[src/rtl/key_conditioner.sv]
// Multi-channel key conditioner: per-channel sync/polarity/debounce with press,
// release and long-press pulses, plus a stretched reset driven by one channel.

module key_conditioner_lane #(
  parameter int   DEBOUNCE_CYCLES = 1000000,
  parameter int   LONG_CYCLES     = 50000000,
  parameter logic ACTIVE_LOW      = 1'b1
) (
  input  logic clk,
  input  logic rst,
  input  logic key,
  output logic level,
  output logic press,
  output logic rel,
  output logic long_p
);
  localparam int CW = $clog2(DEBOUNCE_CYCLES);
  localparam int HW = $clog2(LONG_CYCLES + 1);
  localparam logic [CW-1:0] CNT_MAX  = CW'(DEBOUNCE_CYCLES - 1);
  localparam logic [HW-1:0] LONG_MAX = HW'(LONG_CYCLES);
  localparam logic [HW-1:0] LONG_PRE = HW'(LONG_CYCLES - 1);

  logic          s1, s2, raw;
  logic [CW-1:0] cnt;
  logic [HW-1:0] hold;

  // sync flops reset to the idle polarity so reset exit never looks like a press
  assign raw = s2 ^ ACTIVE_LOW;

  always_ff @(posedge clk or negedge rst) begin
    if (!rst) begin
      s1     <= ACTIVE_LOW;
      s2     <= ACTIVE_LOW;
      cnt    <= '0;
      level  <= 1'b0;
      press  <= 1'b0;
      rel    <= 1'b0;
      hold   <= '0;
      long_p <= 1'b0;
    end else begin
      s1     <= key;
      s2     <= s1;
      press  <= 1'b0;
      rel    <= 1'b0;
      long_p <= 1'b0;
      if (raw == level) begin
        cnt <= '0;
      end else if (cnt == CNT_MAX) begin
        level <= raw;
        cnt   <= '0;
        press <= raw;
        rel   <= ~raw;
      end else begin
        cnt <= cnt + 1'b1;
      end
      // hold saturates at LONG_CYCLES so long_p fires once per press
      if (!level) begin
        hold <= '0;
      end else if (hold < LONG_MAX) begin
        hold   <= hold + 1'b1;
        long_p <= (hold == LONG_PRE);
      end
    end
  end
endmodule

module key_conditioner #(
  parameter int                  CHANNELS        = 4,
  parameter int                  DEBOUNCE_CYCLES = 1000000,
  parameter int                  LONG_CYCLES     = 50000000,
  parameter logic [CHANNELS-1:0] ACTIVE_LOW_MASK = {CHANNELS{1'b1}},
  parameter int                  RST_CH          = 0,
  parameter int                  RST_HOLD        = 16
) (
  input  logic                clk,
  input  logic                rst,
  input  logic [CHANNELS-1:0] key_i,
  output logic [CHANNELS-1:0] level_o,
  output logic [CHANNELS-1:0] press_o,
  output logic [CHANNELS-1:0] release_o,
  output logic [CHANNELS-1:0] long_o,
  output logic                any_press_o,
  output logic                sys_rst_n_o
);
  localparam int SW = $clog2(RST_HOLD + 1);
  localparam logic [SW-1:0] HOLD_MAX = SW'(RST_HOLD);

  logic [SW-1:0] stretch;

  for (genvar g = 0; g < CHANNELS; g++) begin : g_lane
    key_conditioner_lane #(
      .DEBOUNCE_CYCLES(DEBOUNCE_CYCLES),
      .LONG_CYCLES    (LONG_CYCLES),
      .ACTIVE_LOW     (ACTIVE_LOW_MASK[g])
    ) u_lane (
      .clk   (clk),
      .rst   (rst),
      .key   (key_i[g]),
      .level (level_o[g]),
      .press (press_o[g]),
      .rel   (release_o[g]),
      .long_p(long_o[g])
    );
  end

  assign any_press_o = |press_o;

  // any press of the reset key during the stretch restarts the full hold
  always_ff @(posedge clk or negedge rst) begin
    if (!rst) begin
      stretch     <= '0;
      sys_rst_n_o <= 1'b0;
    end else if (level_o[RST_CH]) begin
      stretch     <= '0;
      sys_rst_n_o <= 1'b0;
    end else if (stretch < HOLD_MAX) begin
      stretch     <= stretch + 1'b1;
      sys_rst_n_o <= 1'b0;
    end else begin
      sys_rst_n_o <= 1'b1;
    end
  end
endmodule

[config.mk]
export PLATFORM = asap7
export DESIGN_NAME = key_conditioner
export DESIGN_NICKNAME = d
export VERILOG_FILES = /design/src/rtl/key_conditioner.sv
export SDC_FILE = /design/constraint.sdc
export NUM_CORES = 1
export LEC_CHECK = 0
export CORE_UTILIZATION = 67
export CORNER = WC
export CTS_BUF_LIST = BUFx4_ASAP7_75t_R
export CTS_CLUSTER_DIAMETER = 20
export DETAILED_ROUTE_END_ITERATION = 10
export DONT_BUFFER_PORTS = 1
export PLACE_DENSITY = 0.86
export SLEW_MARGIN = 15
export SYNTH_ARGS = -nofsm -noshare
export SYNTH_HDL_FRONTEND = slang
export SYNTH_SLANG_ARGS = --single-unit
[constraint.sdc]
# times in ps, capacitances in fF
create_clock -name clk -period 900 [get_ports clk]
set_input_delay 180 -clock clk [delete_from_list [all_inputs] [get_ports clk]]
set_output_delay 180 -clock clk [all_outputs]
set_load 5 [all_outputs]
==> results of run 1 <==
==> cell usage in the layout (no fill, tap or decap), types with 15 or more instances in the layout <==
cell type / Yosys / routed
DFFASRHQNx1: 214 / 214
TIEHIx1: 1 / 214
AND3x1: 128 / 128
INVx1: 114 / 114
NAND2x1: 78 / 78
OR3x1: 68 / 68
BUFx4: 0 / 55
AND2x2: 53 / 53
OR4x1: 52 / 52
OR2x2: 38 / 38
XNOR2x2: 37 / 37
NOR2x1: 37 / 37
AO21x1: 29 / 29
OAI21x1: 27 / 27
AND4x1: 26 / 26
OR5x1: 22 / 22
XOR2x2: 15 / 15
==> path summary, 6_finish.rpt <==
| kind | endpoint | slack [ps] | cells past startpoint |
|---|---|---|---|
| max in group asynchronous | g_lane[1].u_lane.s1 | 704 | 1 |
| max reg2reg | g_lane[1].u_lane.hold[16] | 266 | 6 |
| max | g_lane[1].u_lane.hold[16] | 266 | 6 |
| min reg2reg | g_lane[1].u_lane.s2 | 64 | 1 |
| min | stretch[2] | 13 | 0 |
| min in group clk | g_lane[0].u_lane.s1 | 20 | 0 |
==> stage by stage <==
step	hold WS, ps	worst slack [ps]	total power [uW]	area [sq um]
floorplan	67.2	306	140	171
global placement	67.3	284	140	171
detailed placement	68.6	271	140	171
CTS	12.3	271	302	177
global route	2.57	244	315	177
finish	13.0	266	304	177
==> flip-flops by register name, indices dropped and copies added (netlist names) <==
register              count
sys_rst_n_o               1
g_lane.u_lane.level       4
g_lane.u_lane.rel         4
g_lane.u_lane.long_p      4
g_lane.u_lane.cnt        80
g_lane.u_lane.s1          4
g_lane.u_lane.s2          4
g_lane.u_lane.press       4
g_lane.u_lane.hold      104
stretch                   5
==> power by group <==
group	switching (uW)	internal (uW)	leakage, uW
combinational	10.0	2.75	1.18
clock	76.4	86.9	0.0975
sequential	1.67	124	0.394
==> per-layer routing <==
metal | global-route usage [%] | up-vias
M2 | 24.1 | 5786
M5 | 2.20 | 0
M3 | 21.3 | 590
M6 | 0 | 0
M1 | - | 3907
M4 | 2.04 | 68
M7 | 0 | -
==> area by class of cell <==
class | instances | area share (%)
Clock buffer | 55 | 3.17
Clock inverter | 9 | 0.305
Inverter | 114 | 2.82
Tie cell | 214 | 5.28
Timing Repair Buffer | 8 | 0.535
Tap cell | 114 | 1.88
Sequential cell | 214 | 45.8
Multi-Input combinational cell | 696 | 40.2
==> cell usage after synthesis <==
cell / count / area, sq um
TIEHIx1: 1 / 0.0437
OR4x1: 52 / 5.31
AOI21x1: 14 / 1.63
AOI221x1: 2 / 0.408
AND5x1: 8 / 0.933
OAI22x1: 2 / 0.292
OR2x4: 2 / 0.233
AND4x1: 26 / 2.65
INVx1: 114 / 4.99
BUFx3: 2 / 0.175
BUFx2: 54 / 3.94
OA21x2: 14 / 1.43
XNOR2x2: 37 / 5.93
OA211x2: 11 / 1.28
NAND2x1: 78 / 6.82
OA22x2: 2 / 0.292
OAI21x1: 27 / 3.15
NAND3x1: 4 / 0.642
AND3x1: 128 / 11.2
AOI211x1: 6 / 1.05
AND2x4: 1 / 0.146
NOR3x1: 5 / 0.802
OR5x1: 22 / 2.57
OR3x1: 68 / 5.95
NOR2x1: 37 / 3.24
OR4x2: 1 / 0.117
AO32x1: 2 / 0.233
AND2x2: 53 / 4.64
OR5x2: 3 / 0.394
AND3x2: 2 / 0.204
DFFASRHQNx1: 214 / 81.1
AO22x1: 1 / 0.131
AO21x1: 29 / 2.54
AO31x2: 3 / 0.700
OA31x2: 2 / 0.437
OR2x2: 38 / 3.32
AO221x1: 1 / 0.146
XOR2x2: 15 / 2.41
==> cell families (layout without fill, tap and decap cells) <==
family | after synthesis | in the layout | share of synthesized area (%)
other | 1 | 214 | 0.0271
buffers and inverters | 170 | 186 | 5.63
AO/OA/AOI/OAI | 116 | 116 | 8.50
XOR/XNOR | 52 | 52 | 5.16
AND/OR/NAND/NOR | 528 | 528 | 30.4
flip-flops | 214 | 214 | 50.2
==> worst max-delay path: cells and delay by family, from the launching register on <==
family,cells,cell delay [ps]
flip-flops,1,114
AND/OR/NAND/NOR,6,486
==> impl_metrics.csv, run 1 <==
group,metric,value,unit
setup_path,setup.worst_path.start,"g_lane[1].u_lane.hold[20]",
cts,clock_latency,132,ps
setup_path,r2r-start,"g_lane[1].u_lane.hold[20]",
synthesis,yosysUniqueCellTypes,38,
sta,finalMaxSlewViolations,0,
floorplanning,die_height,17.5,um
place,port_buffers,0,
run,drv_cap,0,
floorplanning,num_rows,57,
floorplanning,initial_core_util,67.7,%
cells_and_area,fillers,1202,
cts,path_clk_slew,26,ps
sta,fmax,1580,MHz
routing,viasPerCell,7.27,
routing,wire_per_inst,1.77,um
pwr,vdd_drop_max,1.07,mV
cts,post-cts-setup-buffer-count,0,
pwr,power.leakage,1.68,uW
sta,finalCritPeriodShare,70.4,%
sta,tns,0,ps
pwr,power_density,1720,mW/mm^2
sta,period_minus_slack,634,ps
setup_path,cp_cell_sequence,"OR4x1, OR5x1, OR3x1, NAND2x1, OR5x1, AND3x1",
floorplanning,core,239,sq um
setup_path,cpMostUsedCell,"OR5x1",
synthesis,syn_avg_cell_area,0.149,sq um
setup_path,startpoint_type,"flip-flop",
grt,grt_pass1_vias,9554,
cells_and_area,final_cells,1424,
routing,wirelength,2530,um
setup_path,cp_max_fo,14,
sta,setup_viol,0,
routing,drc,0,
grt,grt_pass1_wl,4270,um
floorplanning,die_area,307,sq um
floorplanning,pin_count,24,
place,gp_congestion,0.563,
cts,cts_tree,"done",
setup_path,worstPathArrival,735,ps
synthesis,yosys_warnings,1,
grt,grtUsageTotal,10.1,%
place,dp.cells,1359,
routing,wl_m2,903,um
setup_path,cp.required,1002,ps
routing,vias,10351,
grt,grt-ovfl-total,0,
cts,clock-sinks,214,
place,place_hpwl,1720,um
min_path,hold_path_class,"input pin to async pin",
cells_and_area,fin_util,74.3,%
cts,ctsResizeCount,0,
cts,cts_buffer_depth,3,
setup_path,end_kind,"flip-flop",
cts,cts_made_buffers,38,
setup_path,crit_type,"flip-flop to flip-flop",
setup_path,slowest_stage,"DFFASRHQNx1",
synthesis,synthCells,1081,
grt,grt_max_degree,215,
cells_and_area,seq_area,81.1,sq um
cells_and_area,multi_input_area,71.2,sq um
sta,rsz0062_at_grt,"false",
synthesis,syn_area,161,sq um
cts,holdBufCountCts,0,
setup_path,crit_path_max_incr_delay,114,ps
sta,clock_skew,9.37,ps
outcome,status,"finished, final reports clean",
routing,dr.pass1.iters,4,
cells_and_area,drive_gt1_share,19.5,%
sta,tightestPinTransition,215,ps
cells_and_area,area_growth,9.68,%
routing,wl_m4,228,um
cells_and_area,layout.nets,1292,
cts,cts-root-buf,"BUFx4",
synthesis,synth_sequential_area_ratio,50.2,%
sta,final_hold_viol_count,0,
floorplanning,die_x,17.5,um
routing,wl_m3,1330,um
cells_and_area,antenna_cells,0,
routing,maxUsedRoutingLayer,"M5",
routing,antenna_left,0,
sta,slew_headroom,32.9,%
cts,h-tree-depth,2,
routing,drt_iter0_drc,314,
synthesis,ys_ff_latch,214,
Power figures use the tool's default switching activity.
==> run 2, diff against run 1 <==
CORE_UTILIZATION = 65   (was 67)
PLACE_DENSITY = 0.84   (was 0.86)
clock period = 647 ps   (was 900 ps; I/O delays follow)
==> impl_metrics.csv, run 2 (same netlist as run 1, synthesis figures left out) <==
group,metric,value,unit
cts,cts_tree,"done",
cells_and_area,top_register,"g_lane.u_lane.hold",
floorplanning,die_x,17.8,um
setup_path,startpoint_type,"flip-flop",
cells_and_area,drive_gt1_share,20.6,%
cts,h-tree-depth,2,
cells_and_area,antenna_cells,0,
outcome,status,"finished, final reports clean",
setup_path,rrSetupSlack,50,ps
cts,clock-sinks,214,
routing,antenna_left,0,
pwr,clkPwrFrac,53.0,%
setup_path,cp_max_fo,6,
place,port_buffers,0,
cells_and_area,area_growth,11.1,%
cts,cts-root-buf,"BUFx4",
routing,dr.pass1.iters,4,
setup_path,worstPathArrival,700,ps
routing,wl_m4,228,um
cells_and_area,stdcell_area,179,sq um
pwr,p_sw_share,29.4,%
cts,path_clk_slew,27,ps
pwr,p_seq_share,41.4,%
floorplanning,initial_core_util,65.6,%
place,gp_congestion,0.527,
sta,finalMaxSlewViolations,0,
cts,clock_latency,134,ps
cells_and_area,layout.nets,1310,
routing,viasPerCell,7.22,
sta,rsz0062_at_grt,"false",
place,dpl_cell_area,171,sq um
sta,period_minus_slack,597,ps
grt,grt-ovfl-total,0,
sta,tns,0,ps
pwr,combPwrFrac,5.6,%
run,drv_cap,0,
routing,wl_m3,1290,um
place,place_hpwl,1670,um
cells_and_area,final_cell_mix,"DFFASRHQNx1 (214), TIEHIx1 (214), AND3x1 (128), INVx1 (114), NAND2x1 (78)",
floorplanning,num_rows,58,
sta,setup_ws,49.8,ps
cts,cts_buffer_depth,3,
min_path,hold_path_class,"input pin to async pin",
cells_and_area,top_regs,"g_lane.u_lane.hold: 104 flops, g_lane.u_lane.cnt: 80 flops, stretch: 5 flops",
pwr,power.leakage,1.72,uW
routing,wire_per_inst,1.74,um
floorplanning,core,246,sq um
floorplanning,pin_count,24,
setup_path,end_kind,"flip-flop",
floorplanning,die_area,315,sq um
place,dp.cells,1368,
sta,slew_headroom,40.9,%
place,pre_cts_slack,53.3,ps
sta,tightestPinTransition,189,ps
pwr,power_density,2360,mW/mm^2
cells_and_area,fillers,1223,
pwr,vdd_drop_max,2.03,mV
pwr,p_sw,125,uW
sta,setup_viol,0,
sta,clock_skew,10.3,ps
floorplanning,die_height,17.8,um
routing,wirelength,2520,um
setup_path,ff2ff_path_depth,6,
grt,grtUsageTotal,9.65,%
sta,final_hold_viol_count,0,
routing,wl_m2,937,um
routing,drt_iter0_drc,267,
setup_path,crit_type,"flip-flop to flip-flop",
grt,grt_pass1_vias,9574,
sta,finalCritPeriodShare,92.3,%
grt,grt_pass1_wl,4270,um
pwr,p_int,298,uW
setup_path,cp.required,749,ps
cells_and_area,largest_reg_flops,104,
routing,vias,10422,
sta,fmax,1670,MHz
cts,cts_made_buffers,37,
grt,grt_max_degree,215,
routing,drc,0,
cells_and_area,final_cells,1444,
-- run 2: cell count changes in the layout (fill, tap and decap cells not counted), sizes merged --
| cell | change |
|---|---|
| BUF | +18 |
-- run 2: layout make-up --
cell class,instances,area (sq um),area share (%)
clock inverters,9,0.525,0.293
well taps,116,3.38,1.89
inverters,114,4.99,2.78
clock buffers,54,5.51,3.07
flip-flops and latches,214,81.1,45.2
repair buffers,27,3.30,1.84
tie cells,214,9.36,5.22
multi-input cells,696,71.2,39.7
-- run 2: routing by layer --
metal  vias to the layer above  part of all wire [%]  GRT usage [%]
M3                         588                    51           19.8
M2                        5836                    37           23.6
M4                          55                   9.1           2.04
M7                           -                     0              0
M6                           0                     0              0
M5                           0                   2.3           2.13
M1                        3943                     -              -
-- run 2: final timing paths --
path,start,end
max reg2reg,g_lane[0].u_lane.cnt[2],g_lane[0].u_lane.cnt[18]
min reg2reg,g_lane[1].u_lane.s1,g_lane[1].u_lane.s2
max in group asynchronous,rst,g_lane[2].u_lane.s2
min,rst,g_lane[2].u_lane.hold[23]
max,g_lane[0].u_lane.cnt[2],g_lane[0].u_lane.cnt[18]
min in group clk,key_i[3],g_lane[3].u_lane.s1
-- run 2: worst max-delay path: stages (launching register included) --
cell and delay [ps]:
DFFASRHQNx1 106, OR5x2 105, OR5x2 104, OR5x2 102, OR3x1 66, XOR2x2 59
AND2x4 26
-- run 2: power groups by stage --
stage	Combinational, uW	Sequential (uW)	Clock (uW)
2_1_floorplan	13.5	180	0
3_3_place_gp	14.2	180	0
3_5_place_dp	14.3	180	0
4_1_cts	20.9	176	228
5_1_grt	25.4	176	240
6_report	23.6	176	225
-- run 2: stage by stage --
step,power (uW),utilization [%],hold slack [ps]
5_1_grt,441,72.9,9.22
3_3_place_gp,194,69.6,67.8
6_report,424,72.9,19.1
2_1_floorplan,194,-,67.2
3_5_place_dp,194,69.6,68.4
4_1_cts,424,72.3,13.6
-- run 2: what timing repair did --
| action | in CTS | in global routing |
|---|---|---|
| setup buffers | 0 | 0 |
| endpoints found under the hold margin | 218 | 23 |
| hold buffers | 9 | 1 |
==> run 3, diff against run 2 <==
CELL_PAD_IN_SITES_DETAIL_PLACEMENT = 0   (was default)
CELL_PAD_IN_SITES_GLOBAL_PLACEMENT = 1   (was default)
CORE_UTILIZATION = 54   (was 65)
PLACE_DENSITY = default   (was 0.84)
PLACE_DENSITY_LB_ADDON = 0.1   (was default)
==> impl_metrics.csv, run 3 (same netlist as run 1, synthesis figures left out) <==
group,metric,value,unit
floorplanning,die_height,19.3,um
sta,rsz0062_at_grt,"false",
pwr,power,438,uW
sta,fmax,1660,MHz
routing,drc,0,
sta,final_hold_viol_count,0,
floorplanning,num_rows,63,
place,port_buffers,0,
pwr,vdd_drop_max,1.05,mV
sta,tightestPinTransition,220,ps
setup_path,crit_type,"flip-flop to flip-flop",
grt,grt-ovfl-total,0,
outcome,status,"finished, final reports clean",
cells_and_area,top_regs,"g_lane.u_lane.hold: 104 flops, g_lane.u_lane.cnt: 80 flops, stretch: 5 flops",
floorplanning,core,293,sq um
sta,finalMaxSlewViolations,0,
floorplanning,initial_core_util,55.1,%
cts,cts_made_buffers,40,
routing,drt_iter0_drc,215,
grt,grt_pass1_vias,9512,
sta,setup_ws,43.8,ps
cells_and_area,area_growth,11.6,%
min_path,hold_path_class,"input pin to async pin",
grt,top_usage_layer,"M2",
cells_and_area,layout.nets,1315,
grt,grtUsagem2,21.0,%
sta,clock_skew,9.82,ps
cts,cts-root-buf,"BUFx4",
place,gp_congestion,0.518,
cells_and_area,final_cell_mix,"DFFASRHQNx1 (214), TIEHIx1 (214), AND3x1 (128), INVx1 (114), NAND2x1 (78)",
pwr,power.leakage,1.73,uW
routing,antenna_left,0,
floorplanning,pin_count,24,
routing,viasPerCell,7.09,
run,drv_cap,0,
sta,setup_viol,0,
cts,cts_tree,"done",
cells_and_area,antenna_cells,0,
sta,finalCritPeriodShare,93.2,%
cells_and_area,top_register,"g_lane.u_lane.hold",
setup_path,cp.required,749,ps
cts,clock-sinks,214,
floorplanning,die_area,372,sq um
place,place_hpwl,1680,um
pwr,power_density,2430,mW/mm^2
grt,grt_max_degree,215,
cts,h-tree-depth,2,
cts,cts_buffer_depth,3,
cells_and_area,largest_reg_flops,104,
grt,grtUsagem4,1.79,%
grt,m3_usage,17.2,%
sta,tns,0,ps
sta,holdWs,18.6,ps
setup_path,worstPathArrival,705,ps
routing,vias,10357,
grt,grtUsageTotal,8.56,%
cts,post-cts-setup-buffer-count,0,
setup_path,end_kind,"flip-flop",
sta,period_minus_slack,603,ps
cells_and_area,drive_gt1_share,21.0,%
setup_path,startpoint_type,"flip-flop",
place,pre_cts_slack,51.2,ps
routing,wire_per_inst,1.76,um
setup_path,cp_max_fo,6,
cts,clock_latency,134,ps
routing,wirelength,2560,um
sta,slew_headroom,31.1,%
routing,dr.pass1.iters,3,
floorplanning,die_x,19.3,um
cts,path_clk_slew,25,ps
grt,grt_pass1_wl,4350,um
run 3: cell count changes in the layout (fill, tap and decap cells not counted), sizes merged:
cell and change:
BUF +8, INV -2
run 3: area by class of cell:
class                      instances  area, sq um
multi-input combinational        696         71.2
tap                              126         3.67
sequential                       214         81.1
fill                            1648          113
timing repair buffer              29         3.37
inverter                         114         4.99
tie                              214         9.36
clock inverter                     7        0.423
clock buffer                      60         6.12
run 3: final timing paths:
| kind | from | slack (ps) | cells past startpoint | to |
|---|---|---|---|---|
| min in group clk | key_i[3] | 20 | 2 | g_lane[3].u_lane.s1 |
| hold / removal | rst | 19 | 2 | g_lane[1].u_lane.hold[7] |
| setup / recovery | g_lane[0].u_lane.cnt[2] | 44 | 6 | g_lane[0].u_lane.cnt[18] |
| setup reg to reg | g_lane[0].u_lane.cnt[2] | 44 | 6 | g_lane[0].u_lane.cnt[18] |
| hold reg to reg | g_lane[2].u_lane.s1 | 62 | 1 | g_lane[2].u_lane.s2 |
| max in group asynchronous | rst | 416 | 4 | g_lane[2].u_lane.s1 |
run 3: metrics by stage:
stage	std cells	area (sq um)	util (%)
final	1460	180	61.5
after global routing	1460	180	61.5
after CTS	1456	179	61.0
after detailed placement	1380	172	58.5
after global placement	1380	172	58.5
after floorplan	1294	171	-
run 3: worst max-delay path, stage by stage, from the launching register on:
cell and delay (ps):
DFFASRHQNx1 108, OR5x2 105, OR5x2 104, OR5x2 103, OR3x1 66, XOR2x2 59
AND2x4 26
run 3: metal layers:
layer | up-vias | wire length [um]
M1 | 3954 | -
M3 | 393 | 1250
M7 | - | 0
M5 | 0 | 80
M6 | 0 | 0
M4 | 76 | 159
M2 | 5934 | 1070
run 3: power breakdown:
part | switching, uW | internal [uW] | total (uW)
Sequential | 2.03 | 173 | 176
Combinational | 16.1 | 6.12 | 23.4
Clock | 108 | 131 | 239
Total | 126 | 310 | 438
run 3: timing repair:
item                                    4_1_cts  5_1_grt
hold buffers                                  9        1
endpoints found under the setup margin        0        0
endpoints found under the hold margin       218       44
